**src/rtl/uart_tx_fifo.sv**
```systemverilog
`default_nettype none
// ============================================================================
// Module   : uart_tx_fifo
// Purpose  : Captures bytes written by the CPU on the UART write strobe into
//            a circular FIFO and serialises them onto txd as 8N1 frames,
//            LSB first. Status lines are active-high so programs can poll
//            them through the jump-logic multiplexer.
// Revision : 1.0 - initial release
// ----------------------------------------------------------------------------
// Ports:
//   i_clk      in   1      system clock, rising edge
//   reset      in   1      asynchronous active-low reset
//   data_in    in   8      byte to enqueue
//   wr_n       in   1      active-low write strobe, one byte per edge
//   clr_ovf    in   1      clears the sticky overflow flag
//   txd        out  1      serial output, idle high
//   tx_ready   out  1      FIFO not full
//   tx_idle    out  1      FIFO empty and transmitter idle
//   tx_busy    out  1      frame in progress
//   fifo_count out  CNT_W  queued bytes (excludes byte being shifted)
//   overflow   out  1      sticky, set when a write is dropped
// ============================================================================
module uart_tx_fifo #(
  parameter int CLKS_PER_BIT = 16,
  parameter int FIFO_DEPTH   = 16,
  parameter int CNT_W        = 5
) (
  input  logic             i_clk,
  input  logic             reset,
  input  logic [7:0]       data_in,
  input  logic             wr_n,
  input  logic             clr_ovf,
  output logic             txd,
  output logic             tx_ready,
  output logic             tx_idle,
  output logic             tx_busy,
  output logic [CNT_W-1:0] fifo_count,
  output logic             overflow
);

  localparam int PTR_W  = $clog2(FIFO_DEPTH);
  localparam int BAUD_W = (CLKS_PER_BIT > 2) ? $clog2(CLKS_PER_BIT) : 1;

  localparam logic [CNT_W-1:0]  C_DEPTH     = CNT_W'(FIFO_DEPTH);
  localparam logic [BAUD_W-1:0] C_BAUD_LOAD = BAUD_W'(CLKS_PER_BIT - 1);

  typedef enum logic [1:0] {
    S_IDLE  = 2'd0,
    S_START = 2'd1,
    S_DATA  = 2'd2,
    S_STOP  = 2'd3
  } state_t;

  // --------------------------------------------------------------------------
  // Registered state
  // --------------------------------------------------------------------------
  state_t            r_state;
  logic [BAUD_W-1:0] r_baud;
  logic [2:0]        r_bit_idx;
  logic [7:0]        r_shift;
  logic              r_txd;

  logic [7:0]        r_mem [FIFO_DEPTH];
  logic [PTR_W-1:0]  r_wptr;
  logic [PTR_W-1:0]  r_rptr;
  logic [CNT_W-1:0]  r_count;
  logic              r_ovf;

  // --------------------------------------------------------------------------
  // Combinational next-state values
  // --------------------------------------------------------------------------
  state_t            w_state_nxt;
  logic [BAUD_W-1:0] w_baud_nxt;
  logic [2:0]        w_bit_idx_nxt;
  logic [7:0]        w_shift_nxt;
  logic              w_txd_nxt;
  logic              w_pop;

  logic              w_full;
  logic              w_not_empty;
  logic              w_wr_req;
  logic              w_wr_ok;
  logic              w_bit_end;
  logic [7:0]        w_head;

  assign w_full      = (r_count == C_DEPTH);
  assign w_not_empty = (r_count != '0);
  assign w_wr_req    = ~wr_n;
  // A write to a full FIFO is dropped even if a pop frees a slot on the same
  // edge; the capacity decision is made on the registered count only.
  assign w_wr_ok     = w_wr_req & ~w_full;
  assign w_bit_end   = (r_baud == '0);
  assign w_head      = r_mem[r_rptr];

  // --------------------------------------------------------------------------
  // FSM next-state / datapath logic
  // --------------------------------------------------------------------------
  always_comb begin
    w_state_nxt   = r_state;
    w_bit_idx_nxt = r_bit_idx;
    w_shift_nxt   = r_shift;
    w_txd_nxt     = r_txd;
    w_pop         = 1'b0;
    // Counter free-runs down and parks at zero; every state or bit entry
    // below reloads it, so a bit lasts exactly CLKS_PER_BIT edges.
    w_baud_nxt    = w_bit_end ? r_baud : (r_baud - 1'b1);

    case (r_state)
      S_IDLE: begin
        w_txd_nxt = 1'b1;
        if (w_not_empty) begin
          w_pop       = 1'b1;
          w_shift_nxt = w_head;
          w_state_nxt = S_START;
          w_txd_nxt   = 1'b0;
          w_baud_nxt  = C_BAUD_LOAD;
        end
      end

      S_START: begin
        if (w_bit_end) begin
          w_state_nxt   = S_DATA;
          w_bit_idx_nxt = 3'd0;
          w_txd_nxt     = r_shift[0];
          w_baud_nxt    = C_BAUD_LOAD;
        end
      end

      S_DATA: begin
        if (w_bit_end) begin
          w_baud_nxt = C_BAUD_LOAD;
          if (r_bit_idx == 3'd7) begin
            w_state_nxt = S_STOP;
            w_txd_nxt   = 1'b1;
          end else begin
            // Next bit on the line is shift[1]; drive it now so txd is
            // registered straight from the pre-shift value.
            w_shift_nxt   = {1'b0, r_shift[7:1]};
            w_txd_nxt     = r_shift[1];
            w_bit_idx_nxt = r_bit_idx + 3'd1;
          end
        end
      end

      S_STOP: begin
        if (w_bit_end) begin
          if (w_not_empty) begin
            // Back-to-back frames: skip IDLE so there is no gap.
            w_pop       = 1'b1;
            w_shift_nxt = w_head;
            w_state_nxt = S_START;
            w_txd_nxt   = 1'b0;
            w_baud_nxt  = C_BAUD_LOAD;
          end else begin
            w_state_nxt = S_IDLE;
            w_txd_nxt   = 1'b1;
          end
        end
      end

      default: begin
        w_state_nxt = S_IDLE;
        w_txd_nxt   = 1'b1;
      end
    endcase
  end

  // --------------------------------------------------------------------------
  // FSM / shifter registers. Reset abandons any frame in flight and forces
  // the line high immediately.
  // --------------------------------------------------------------------------
  always_ff @(posedge i_clk or negedge reset) begin
    if (!reset) begin
      r_state   <= S_IDLE;
      r_baud    <= '0;
      r_bit_idx <= 3'd0;
      r_shift   <= 8'd0;
      r_txd     <= 1'b1;
    end else begin
      r_state   <= w_state_nxt;
      r_baud    <= w_baud_nxt;
      r_bit_idx <= w_bit_idx_nxt;
      r_shift   <= w_shift_nxt;
      r_txd     <= w_txd_nxt;
    end
  end

  // --------------------------------------------------------------------------
  // FIFO storage. Contents are not reset; pointers and count define validity.
  // --------------------------------------------------------------------------
  always_ff @(posedge i_clk) begin
    if (w_wr_ok) begin
      r_mem[r_wptr] <= data_in;
    end
  end

  // Pointers wrap naturally because FIFO_DEPTH is a power of two.
  always_ff @(posedge i_clk or negedge reset) begin
    if (!reset) begin
      r_wptr  <= '0;
      r_rptr  <= '0;
      r_count <= '0;
    end else begin
      if (w_wr_ok) begin
        r_wptr <= r_wptr + 1'b1;
      end
      if (w_pop) begin
        r_rptr <= r_rptr + 1'b1;
      end
      case ({w_wr_ok, w_pop})
        2'b10:   r_count <= r_count + 1'b1;
        2'b01:   r_count <= r_count - 1'b1;
        default: r_count <= r_count;
      endcase
    end
  end

  // Sticky overflow; a drop on the same edge as a clear keeps the flag set.
  always_ff @(posedge i_clk or negedge reset) begin
    if (!reset) begin
      r_ovf <= 1'b0;
    end else if (w_wr_req && w_full) begin
      r_ovf <= 1'b1;
    end else if (clr_ovf) begin
      r_ovf <= 1'b0;
    end
  end

  // --------------------------------------------------------------------------
  // Outputs: all derived from registered state only.
  // --------------------------------------------------------------------------
  assign txd        = r_txd;
  assign tx_ready   = (r_count < C_DEPTH);
  assign tx_idle    = (r_count == '0) && (r_state == S_IDLE);
  assign tx_busy    = (r_state != S_IDLE);
  assign fifo_count = r_count;
  assign overflow   = r_ovf;

endmodule
`default_nettype wire
```
**config.mk**
```make
export PLATFORM = asap7
export DESIGN_NAME = uart_tx_fifo
export DESIGN_NICKNAME = d
export VERILOG_FILES = /design/src/rtl/uart_tx_fifo.sv
export SDC_FILE = /design/constraint.sdc
export NUM_CORES = 1
export LEC_CHECK = 0
export BUFFER_PORTS_ARGS = -buffer_cell BUFx3_ASAP7_75t_R
export CAP_MARGIN = 20
export CORE_ASPECT_RATIO = 0.75
export CORE_MARGIN = 1
export CORE_UTILIZATION = 45
export CORNER = TC
export CTS_BUF_LIST = BUFx8_ASAP7_75t_R
export CTS_CLUSTER_DIAMETER = 15
export DETAILED_ROUTE_END_ITERATION = 10
export PLACE_DENSITY_LB_ADDON = 0.08
export SLEW_MARGIN = 30
export SYNTH_ARGS = -nofsm -noshare
export SYNTH_HDL_FRONTEND = slang
export SYNTH_SLANG_ARGS = --single-unit
```
**constraint.sdc**
```tcl
# times in ps, capacitances in fF
create_clock -name i_clk -period 360 [get_ports i_clk]
set_clock_uncertainty 10 [all_clocks]
set_input_delay 36 -clock i_clk [delete_from_list [all_inputs] [get_ports i_clk]]
set_output_delay 36 -clock i_clk [all_outputs]
set_load 2 [all_outputs]
```
; ---- After elaboration in Yosys (flattened, before gate mapping)
; Memory sizes are Yosys's and may differ from the RTL's.
; Index checks and enable logic that the tools add are counted.
[totals]
input_bits = 12
latch_bits = 0
n_memories = 1
ff_bits = 32
ramBits = 128
mem_bits_ro = 0
[op_classes]
n_mul = 0
mux = 35
eq_ne = 13
reduce_logical = 16
order_cmp = 1
n_addsub = 6
bitwise_logic = 3
n_shift = 0
n_div = 0
[mem_list]
columns = name, depth, word_bits, rd, rd_clocked_by_memory_dff, wr, line_no
row1 = r_mem, 16, 8, 1, 0, 1, 63  ; logic [7:0] r_mem [FIFO_DEPTH];
[op_table]
columns = operator, n
row1 = 8-bit two-way mux, 4
row2 = 8-bit one-hot mux with 3 select lines, 1
row3 = 4-bit two-way mux, 4
row4 = 1-bit two-way mux, 12
row5 = 2-bit inequality test (second input constant), 6
row6 = 4-bit one-hot mux with 3 select lines, 1
row7 = 2-bit two-way mux, 5
row8 = 5-bit one-hot mux with 2 select lines, 1
row9 = 3-bit two-way mux, 3
row10 = 4-bit by 1-bit adder with 4-bit output (second input constant), 2
row11 = 2-bit one-hot mux with 4 select lines, 1
row12 = 4-bit AND reduction, 2
row13 = 2-bit nonzero test, 4
row14 = 2-bit == test (second input constant), 3
row15 = 3-bit one-hot mux with 2 select lines, 1
row16 = 5-bit by 1-bit adder with 5-bit output (second input constant), 1
row17 = 5-bit == test (second input constant), 1
row18 = 5-bit zero test, 1
row19 = 5-bit less-than comparator (second input constant), 1
row20 = 5-bit AND reduction, 1
row21 = 5-bit nonzero test, 1
row22 = 5-bit by 1-bit subtractor with 5-bit output (second input constant), 1
row23 = 2-bit by 1-bit == test with 1-bit output (second input constant), 2
row24 = 4-bit zero test, 1
row25 = 12 further kinds, 14

; ---- Longest topological paths before layout
; Gate-level depths: netlist of the first run.
[logic_depth]
depth_word = 6
depth_mapped = 11

; ---- Worst setup path before layout of the first run
; OpenSTA, ideal clock, no wires.
[synth_path]
path_kind = register to register
start = reg r_count[2] (netlist: fifo_count[2])
end = reg r_count[4] (netlist: fifo_count[4])
slack_ps = -26.1
arrival_time_ps = 367.3
path_stages_with_launch = 11
t_required_ps = 341.2
cell_sequence = DFFASRHQNx1 -> AND4x2 -> NAND2x1 -> BUFx2 -> NAND3x1 -> INVx1 -> FAx1 -> AND3x1 -> AND4x1 -> AO21x1 -> XNOR2x2
[synth_between]
elab_chain_cells = 6
elab_cells_between_ends = 13
cone_classes = add/sub: 2 / eq/ne: 3 / mux: 4 / bitwise: 2 / reduce/logical: 2
[synth_rtl]
columns = item, line_no
row1 = from (decl), 66  ; logic [CNT_W-1:0] r_count;
row2 = from (signal assigned), 211  ; 2'b10: r_count <= r_count + 1'b1;
row3 = from (signal assigned), 212  ; 2'b01: r_count <= r_count - 1'b1;
row4 = from (signal assigned), 213  ; default: r_count <= r_count;
row5 = 5-bit nonzero test, 87  ; assign w_not_empty = (r_count != '0);
row6 = 1-bit two-way mux, "111, 147"
row7 = 1-bit two-way mux, 146  ; if (w_bit_end) begin
row8 = 1-bit one-hot mux with 2 select lines, 108  ; case (r_state)
row9 = 2-bit by 1-bit == test with 1-bit output / 2-bit == test (equally long branches), 210  ; case ({w_wr_ok, w_pop})
row10 = 5-bit one-hot mux with 2 select lines / 2-bit nonzero test (equally long branches), n/a
; Several ways; a longest one is shown, not always the timed one.
; A chain may end at the register's enable or synchronous reset.

; ---- Worst setup path after layout of the first run
; Ends and elaborated chain as after synthesis.

==> results of run 1 <==
-- layout by cell type (no fill, tap or decap), types with 17 or more instances in the layout --
cell type,n
OA211x2,18
BUFx3,52
OA21x2,17
DFFHQNx1,128
TIEHIx1,32
BUFx8,19
AND2x2,55
INVx1,47
AO21x1,166
NOR2x1,123
NAND2x1,33
DFFASRHQNx1,32
AND3x1,21
AOI22x1,21
-- sequential cells by signal, indices dropped and copies added, names as in the netlist --
register    cells
fifo_count      5
overflow        1
r_baud          4
r_bit_idx       3
r_mem         128
r_rptr          4
r_shift         8
r_state         2
r_wptr          4
txd             1
-- logic make-up after synthesis --
group / Yosys count / share of synthesized area (%)
buffers and inverters: 114 / 7.80
DFF: 160 / 42.9
other: 1 / 0.0379
xor gates and xnor gates: 13 / 1.81
and+or+nand+nor: 280 / 23.5
AOI/OAI and AO/OA: 267 / 23.8
adders and majority gates: 1 / 0.177
-- critical path, stage by stage (launching register included) --
cell	delay, ps
DFFASRHQNx1	61
AND4x2	37
AO21x1	37
NAND3x2	24
INVx2	12
FAx1	41
AND3x1	35
AND4x1	29
AO21x1	18
XNOR2x2	23
-- final cells by class --
class,count,area (um2)
Clock buffer,19,3.32
Clock inverter,11,0.831
Fill cell,1252,130
Inverter,49,2.19
Multi-Input combinational cell,561,57.0
Sequential cell,160,49.5
Tap cell,102,2.97
Tie cell,32,1.40
Timing Repair Buffer,67,5.92
-- metrics by stage --
step | TNS, ps | hold WS (ps) | instance area [um2] | std cells
final | 0 | 2.43 | 123 | 1001
after global routing | 0 | 0.0611 | 123 | 1001
after CTS | 0 | 1.11 | 123 | 1001
after detailed placement | 0 | 42.6 | 118 | 959
after global placement | 0 | 42.5 | 118 | 959
after floorplan | -1.95 | -0.668 | 117 | 867
-- metal layers --
metal  up-vias  GRT usage (%)  routed length (um)
M7           -              0                   0
M5           0           1.64                  33
M2        4068           21.9                1000
M1        2912              -                   -
M3         293           16.7                1050
M6           0              0                   0
M4          31           2.28                 151
-- power breakdown --
group	leakage, uW	total, uW	switching, uW	internal (uW)
logic	0.0626	803	360	442
clock network	0.00543	382	192	190
registers	0.0352	1110	163	948
total	0.103	2300	715	1580
-- final timing paths --
kind / slack, ps / from / end
hold reg to reg: 44 / r_mem[12][7]$_DFFE_PP_ / r_mem[12][7]$_DFFE_PP_
setup / recovery: 12 / fifo_count[2]$_DFFE_PN0P_ / fifo_count[4]$_DFFE_PN0P_
max in group asynchronous: 258 / reset / r_rptr[1]$_DFFE_PN0P_
min in group asynchronous: 12 / reset / txd$_DFFE_PN1P_
hold / removal: 2 / data_in[0] / r_mem[14][0]$_DFFE_PP_
setup reg to reg: 12 / fifo_count[2]$_DFFE_PN0P_ / fifo_count[4]$_DFFE_PN0P_
==> flow_summary.toml, run 1 <==
[run_status]
status = "finished, final reports clean"

[logic_synthesis]
synth_area_per_cell_um2 = 0.138
ys_warn_count = 1
ys_seq_area_share_pct = 42.9
netlist.area_leader.share_pct = 32.4
yosys.area.top_type = "DFFHQNx1"
synth_common_cells = "AO21x1, DFFHQNx1, NOR2x1"
syn_inst = 836
yosysMostFrequentCell = "AO21x1"
synth.area.top_cells = "DFFHQNx1, AO21x1, DFFASRHQNx1"
synth-async-reset-ratio_pct = 20.0
yosysUniqueCellTypes = 40
netlist_area_um2 = 115
synth-seq-cells = 160
synthFlopType = "DFFHQNx1"

[critical_path]
crit_arrival_ps = 384
startpoint_type = "flip-flop"
cp_max_fo = 7
crit_required_ps = 396
crit_type = "flip-flop to flip-flop"
reg2reg_depth = 9
critPathCaptureType = "flip-flop"

[placement]
dpl_worst_slack_ps = 19.2
hpwl_um = 1520
io_buffers = 21
gp_congestion = 0.557

[routing]
viasPerCell = 7.30
wl_per_cell_um = 2.23
vias = 7304
first_iter_violations = 197
routed_wl_um = 2240
ant_nets = 0
dr.pass1.iters = 3
drc = 0

[floorplan]
start_util_pct = 45.5
die_area_um2 = 325
ios = 22
rows = 51
die_w_um = 20.5
die_h_um = 15.9
core_um2 = 254

[clock_tree]
cts_buffers = 17
clk_path_buf_depth = 2
worstSkewPairLatency_ps = 64
cts_tree = "done"
clock_sinks = 160
htreeDepth = 4
ctsResizeCount = 0
holdBufCountCts = 12
cts_setup_buffers = 0
clk_pin_slew_worst_paths_ps = 17
cts_root_buf = "BUFx8"

[cells_and_area]
final_util_pct = 48.5
n_antenna_cell = 0
nets = 901
area_growth_pct = 6.75
drive_gt1_share_pct = 26.9

[grt]
grt_max_degree = 64
overflow = 0
grt_pass1_vias = 6698
grt_pass1_wl_um = 3510
grt_usage_pct = 8.70

[pwr]
p_per_area_nw_per_um2 = 18600
power_uw = 2300
leakage_uw = 0.103
irDropWorstVdd_v = 0.00381

[timing]
setup_viol = 0
final.min_clock_period_ps = 348
grt_setup_unrepaired = "false"
drv_slew = 0
tightest_slew_ps = 142
post-route-period-util_pct = 96.6
max_clock_freq_ghz = 2.88
hold_viol = 0
fin_ws_ps = 12.2
max_slew_margin_pct = 55.8

[hold_path]
hp-class = "primary input to flip-flop"
whs_path_depth = 2

[flow_run]
max-cap-violations = 0
Note: power is estimated with default switching activity, not from simulation.
==> run 2, diff against run 1 <==
--- a/config.mk
+++ b/config.mk
@@ -7,9 +7,11 @@
 export LEC_CHECK = 0
 export BUFFER_PORTS_ARGS = -buffer_cell BUFx3_ASAP7_75t_R
 export CAP_MARGIN = 20
+export CELL_PAD_IN_SITES_DETAIL_PLACEMENT = 2
+export CELL_PAD_IN_SITES_GLOBAL_PLACEMENT = 2
 export CORE_ASPECT_RATIO = 0.75
 export CORE_MARGIN = 1
-export CORE_UTILIZATION = 45
+export CORE_UTILIZATION = 40
 export CORNER = TC
 export CTS_BUF_LIST = BUFx8_ASAP7_75t_R
 export CTS_CLUSTER_DIAMETER = 15
==> flow_summary.toml, run 2 (synthesis results as in run 1) <==
[run_status]
status = "finished, final reports clean"

[grt]
grt_pass1_wl_um = 3940
overflow = 0
grt_pass1_vias = 7412
grt_max_degree = 51
grt_usage_pct = 8.69

[clock_tree]
clk_pin_slew_worst_paths_ps = 19
ctsResizeCount = 0
cts_root_buf = "BUFx8"
cts_buffers = 17
clock_sinks = 160
cts_tree = "done"
htreeDepth = 4
clk_path_buf_depth = 2
worstSkewPairLatency_ps = 66
cts_setup_buffers = 0

[floorplan]
die_w_um = 21.6
rows = 54
core_um2 = 285
ios = 22
die_h_um = 16.7
die_area_um2 = 361
start_util_pct = 40.4

[timing]
hold_viol = 0
max_slew_margin_pct = 54.3
post-route-period-util_pct = 93.1
setup_viol = 0
drv_slew = 0
max_clock_freq_ghz = 2.98
grt_setup_unrepaired = "false"
finalSetupTns_ps = 0
final.min_clock_period_ps = 335
tightest_slew_ps = 146

[hold_path]
hp-class = "primary input to flip-flop"
worstHoldStart = "data_in[1]"

[routing]
drc = 0
top_layer = "M5"
routed_wl_um = 2500
wl_per_cell_um = 2.47
viasPerCell = 7.43
m2_length_um = 1130
vias = 7539
wl_m4_um = 104
first_iter_violations = 163
wl_m3_um = 1230
ant_nets = 0
dr.pass1.iters = 3

[placement]
io_buffers = 21
gp_congestion = 0.550
hpwl_um = 1730
placed_area_um2 = 119

[critical_path]
reg2reg_from = "fifo_count[3]$_DFFE_PN0P_"
crit_arrival_ps = 374
crit_type = "flip-flop to flip-flop"
startpoint_type = "flip-flop"
critPathCaptureType = "flip-flop"
crit_path_start = "fifo_count[3]$_DFFE_PN0P_"
cp_max_fo = 7
crit_required_ps = 398

[cells_and_area]
design_area_um2 = 124
final_cell_mix = "AO21x1, DFFHQNx1, NOR2x1"
drive_gt1_share_pct = 27.4
largest_reg_flops = 128
final_common_cell = "AO21x1"
area_growth_pct = 7.60
nets = 906
largest_register = "r_mem"
n_antenna_cell = 0

[pwr]
leakage_uw = 0.105
p_per_area_nw_per_um2 = 18800
irDropWorstVdd_v = 0.00452

[flow_run]
max-cap-violations = 0
run 2: changes by cell type in the layout (fill, tap and decap cells not counted), moves of 2 or more:
cell,before,now
BUFx2,12,14
BUFx3,52,54
BUFx8,19,21
INVx4,2,0
run 2: layout make-up:
class	instances	area, um2
timing repair buffer	72	6.39
clock buffer	21	3.67
sequential	160	49.5
tap	108	3.15
multi-input combinational	561	57.0
tie	32	1.40
fill	1701	161
clock inverter	11	0.816
inverter	49	2.19
run 2: repair_timing:
item,in CTS,in global routing
endpoints found under the hold margin,49,2
hold buffers,12,2
endpoints found under the setup margin,0,0
run 2: power breakdown:
group | switching, uW | internal [uW]
registers | 166 | 947
logic | 365 | 445
clock network | 199 | 209
total | 731 | 1600
run 2: final timing paths:
path                                        endpoint  slack, ps  cells after the start
min                           r_mem[12][1]$_DFFE_PP_          3                      2
min reg2reg                   r_mem[12][0]$_DFFE_PP_         45                      1
max in group asynchronous      r_wptr[2]$_DFFE_PN0P_        255                      5
max                        fifo_count[4]$_DFFE_PN0P_         25                      9
min in group asynchronous            txd$_DFFE_PN1P_         12                      5
max reg2reg                fifo_count[4]$_DFFE_PN0P_         25                      9
run 2: critical path, stage by stage, from the launching register on:
cell and delay (ps):
DFFASRHQNx1 62, AND4x2 55, AO21x1 35, NAND3x2 17
INVx2 12, FAx1 24, OR4x2 49, INVx1 10
AO21x1 20, XNOR2x2 24
run 2: per-stage QoR:
stage | hold slack [ps] | utilization, % | power, uW | cells | setup WS (ps)
floorplan | -0.668 | - | 1840 | 867 | -1.95
global placement | 42.7 | 41.6 | 1920 | 968 | 31.0
detailed placement | 42.5 | 41.6 | 1940 | 968 | 26.9
CTS | 0.186 | 43.5 | 2340 | 1012 | 24.8
global route | 0.730 | 43.5 | 2410 | 1014 | 9.22
finish | 2.75 | 43.5 | 2330 | 1014 | 24.8
run 2: per-layer routing:
metal | track usage [%] | vias up
M7 | 0 | -
M6 | 0 | 0
M5 | 1.59 | 0
M4 | 1.85 | 39
M3 | 17.6 | 200
M2 | 21.2 | 4376
M1 | - | 2924
==> run 3, diff against run 2 <==
--- a/config.mk
+++ b/config.mk
@@ -5,13 +5,13 @@
 export SDC_FILE = /design/constraint.sdc
 export NUM_CORES = 1
 export LEC_CHECK = 0
-export BUFFER_PORTS_ARGS = -buffer_cell BUFx3_ASAP7_75t_R
+export BUFFER_PORTS_ARGS = -buffer_cell BUFx2_ASAP7_75t_R
 export CAP_MARGIN = 20
 export CELL_PAD_IN_SITES_DETAIL_PLACEMENT = 2
 export CELL_PAD_IN_SITES_GLOBAL_PLACEMENT = 2
 export CORE_ASPECT_RATIO = 0.75
 export CORE_MARGIN = 1
-export CORE_UTILIZATION = 40
+export CORE_UTILIZATION = 45
 export CORNER = TC
 export CTS_BUF_LIST = BUFx8_ASAP7_75t_R
 export CTS_CLUSTER_DIAMETER = 15
==> constraint.sdc (replaced) <==
# times in ps, capacitances in fF
create_clock -name i_clk -period 400 [get_ports i_clk]
set_clock_uncertainty 10 [all_clocks]
set_input_delay 40 -clock i_clk [delete_from_list [all_inputs] [get_ports i_clk]]
set_output_delay 40 -clock i_clk [all_outputs]
set_load 2 [all_outputs]
==> flow_summary.toml, run 3 (synthesis results as in run 1) <==
[run_status]
status = "finished, final reports clean"

[floorplan]
start_util_pct = 45.5
die_w_um = 20.5
ios = 22
die_area_um2 = 325
die_h_um = 15.9
rows = 51
core_um2 = 254

[clock_tree]
clk_pin_slew_worst_paths_ps = 18
clk_path_buf_depth = 2
cts_setup_buffers = 0
cts_buffers = 17
clock_sinks = 160
cts_root_buf = "BUFx8"
htreeDepth = 4
holdBufCountCts = 2
cts_tree = "done"
ctsResizeCount = 0
worstSkewPairLatency_ps = 64

[pwr]
p_per_area_nw_per_um2 = 17100
irDropWorstVdd_v = 0.00462
leakage_uw = 0.0989
power_uw = 2060

[timing]
drv_slew = 0
fin_ws_ps = 23.4
setup_viol = 0
grt_setup_unrepaired = "false"
final.min_clock_period_ps = 377
post-route-period-util_pct = 94.2
tightest_slew_ps = 153
finalSetupTns_ps = 0
hold_viol = 0
max_slew_margin_pct = 52.1
max_clock_freq_ghz = 2.66

[cells_and_area]
area_growth_pct = 4.73
largest_register = "r_mem"
final_cells = 981
final_cell_mix = "AO21x1, DFFHQNx1, NOR2x1"
nets = 880
num-fill-cells = 1554
n_antenna_cell = 0
largest_reg_flops = 128
drive_gt1_share_pct = 24.5
final_common_cell = "AO21x1"

[critical_path]
slowest_delay_ps = 74
cp_cell_sequence = "AND4x2 > NAND2x1 > NAND3x1 > INVx1 > FAx1 > AND3x1 > AND4x1 > AO21x1 > XNOR2x2"
critPathCaptureType = "flip-flop"
rrSetupSlack_ps = 23
reg2reg_depth = 9
path_delay_family = "simple AND/OR/NAND/NOR gates"
path_depth = 9
crit_type = "flip-flop to flip-flop"
cp_slowest_cell = "DFFASRHQNx1"
reg2reg_from = "fifo_count[0]$_DFFE_PN0P_"
startpoint_type = "flip-flop"
crit_required_ps = 436
cp_max_fo = 7
rr_endpoint = "fifo_count[4]$_DFFE_PN0P_"
crit_path_start = "fifo_count[0]$_DFFE_PN0P_"
crit_buf_inv = 1
crit_arrival_ps = 413
crit_end = "fifo_count[4]$_DFFE_PN0P_"

[placement]
dp_cells = 947
gp_congestion = 0.558
hpwl_um = 1710
dpl_worst_slack_ps = 27.3
io_buffers = 21

[routing]
first_iter_violations = 137
vias = 7439
routed_wl_um = 2500
viasPerCell = 7.58
wl_per_cell_um = 2.55
ant_nets = 0
dr.pass1.iters = 3
drc = 0

[grt]
overflow = 0
grt_max_degree = 59
grt_usage_pct = 9.74
grt.m2_usage_pct = 23.5
grt_pass1_wl_um = 3930
busiest_layer = "M2"
grt_pass1_vias = 7358
gr-usage-m3_pct = 19.7
use_m4_pct = 2.30

[flow_run]
max-cap-violations = 0

[hold_path]
hp-class = "primary input to flip-flop"
## run 3: how the worst min path moves through the flow
stage | to | slack [ps] | depth (start not counted) | start
floorplan | txd$_DFFE_PN1P_ | 3 | 0 | reset
global placement | r_mem[12][7]$_DFFE_PP_ | 44 | 1 | r_mem[12][7]$_DFFE_PP_
detailed placement | r_mem[12][0]$_DFFE_PP_ | 46 | 1 | r_mem[12][0]$_DFFE_PP_
CTS | overflow$_DFFE_PN0P_ | 0.7 | 4 | clr_ovf
global route | overflow$_DFFE_PN0P_ | 4 | 3 | wr_n
finish | overflow$_DFFE_PN0P_ | 7 | 3 | wr_n
## run 3: area by class of cell
cell class,instances,area (um2),area share [%]
Clock buffer,20,3.50,2.90
Clock inverter,11,0.656,0.543
Inverter,49,2.17,1.80
Multi-Input combinational cell,561,56.8,47.0
Sequential cell,160,49.5,41.0
Tap cell,102,2.97,2.46
Tie cell,32,1.40,1.16
Timing Repair Buffer,46,3.79,3.14
## run 3: worst reg2reg max path: cells and delay by family, from the launching register on
kind	cells	stage delay (ps)
xor+xnor	1	24
flops	1	74
fa+ha+maj	1	41
buf+inv	1	18
compound gates	1	20
simple gates	5	171
## run 3: stage by stage
stage	cell area (um2)	utilization (%)	hold slack (ps)
after floorplan	117	-	3.33
after global placement	116	45.9	43.8
final	121	47.6	7.33
after global routing	121	47.6	4.43
after detailed placement	116	45.9	45.5
after CTS	121	47.6	0.667
## run 3: power breakdown
part           switching [uW]  internal, uW
clock                     170           176
sequential                154           853
combinational             326           386
total                     650          1410
## run 3: metal layers
layer,vias to the layer above,share of wire [%],routed length [um]
M3,190,49,1220
M2,4336,45,1140
M5,0,1.7,42
M7,-,0,0
M4,41,4.2,104
M1,2872,-,-
M6,0,0,0
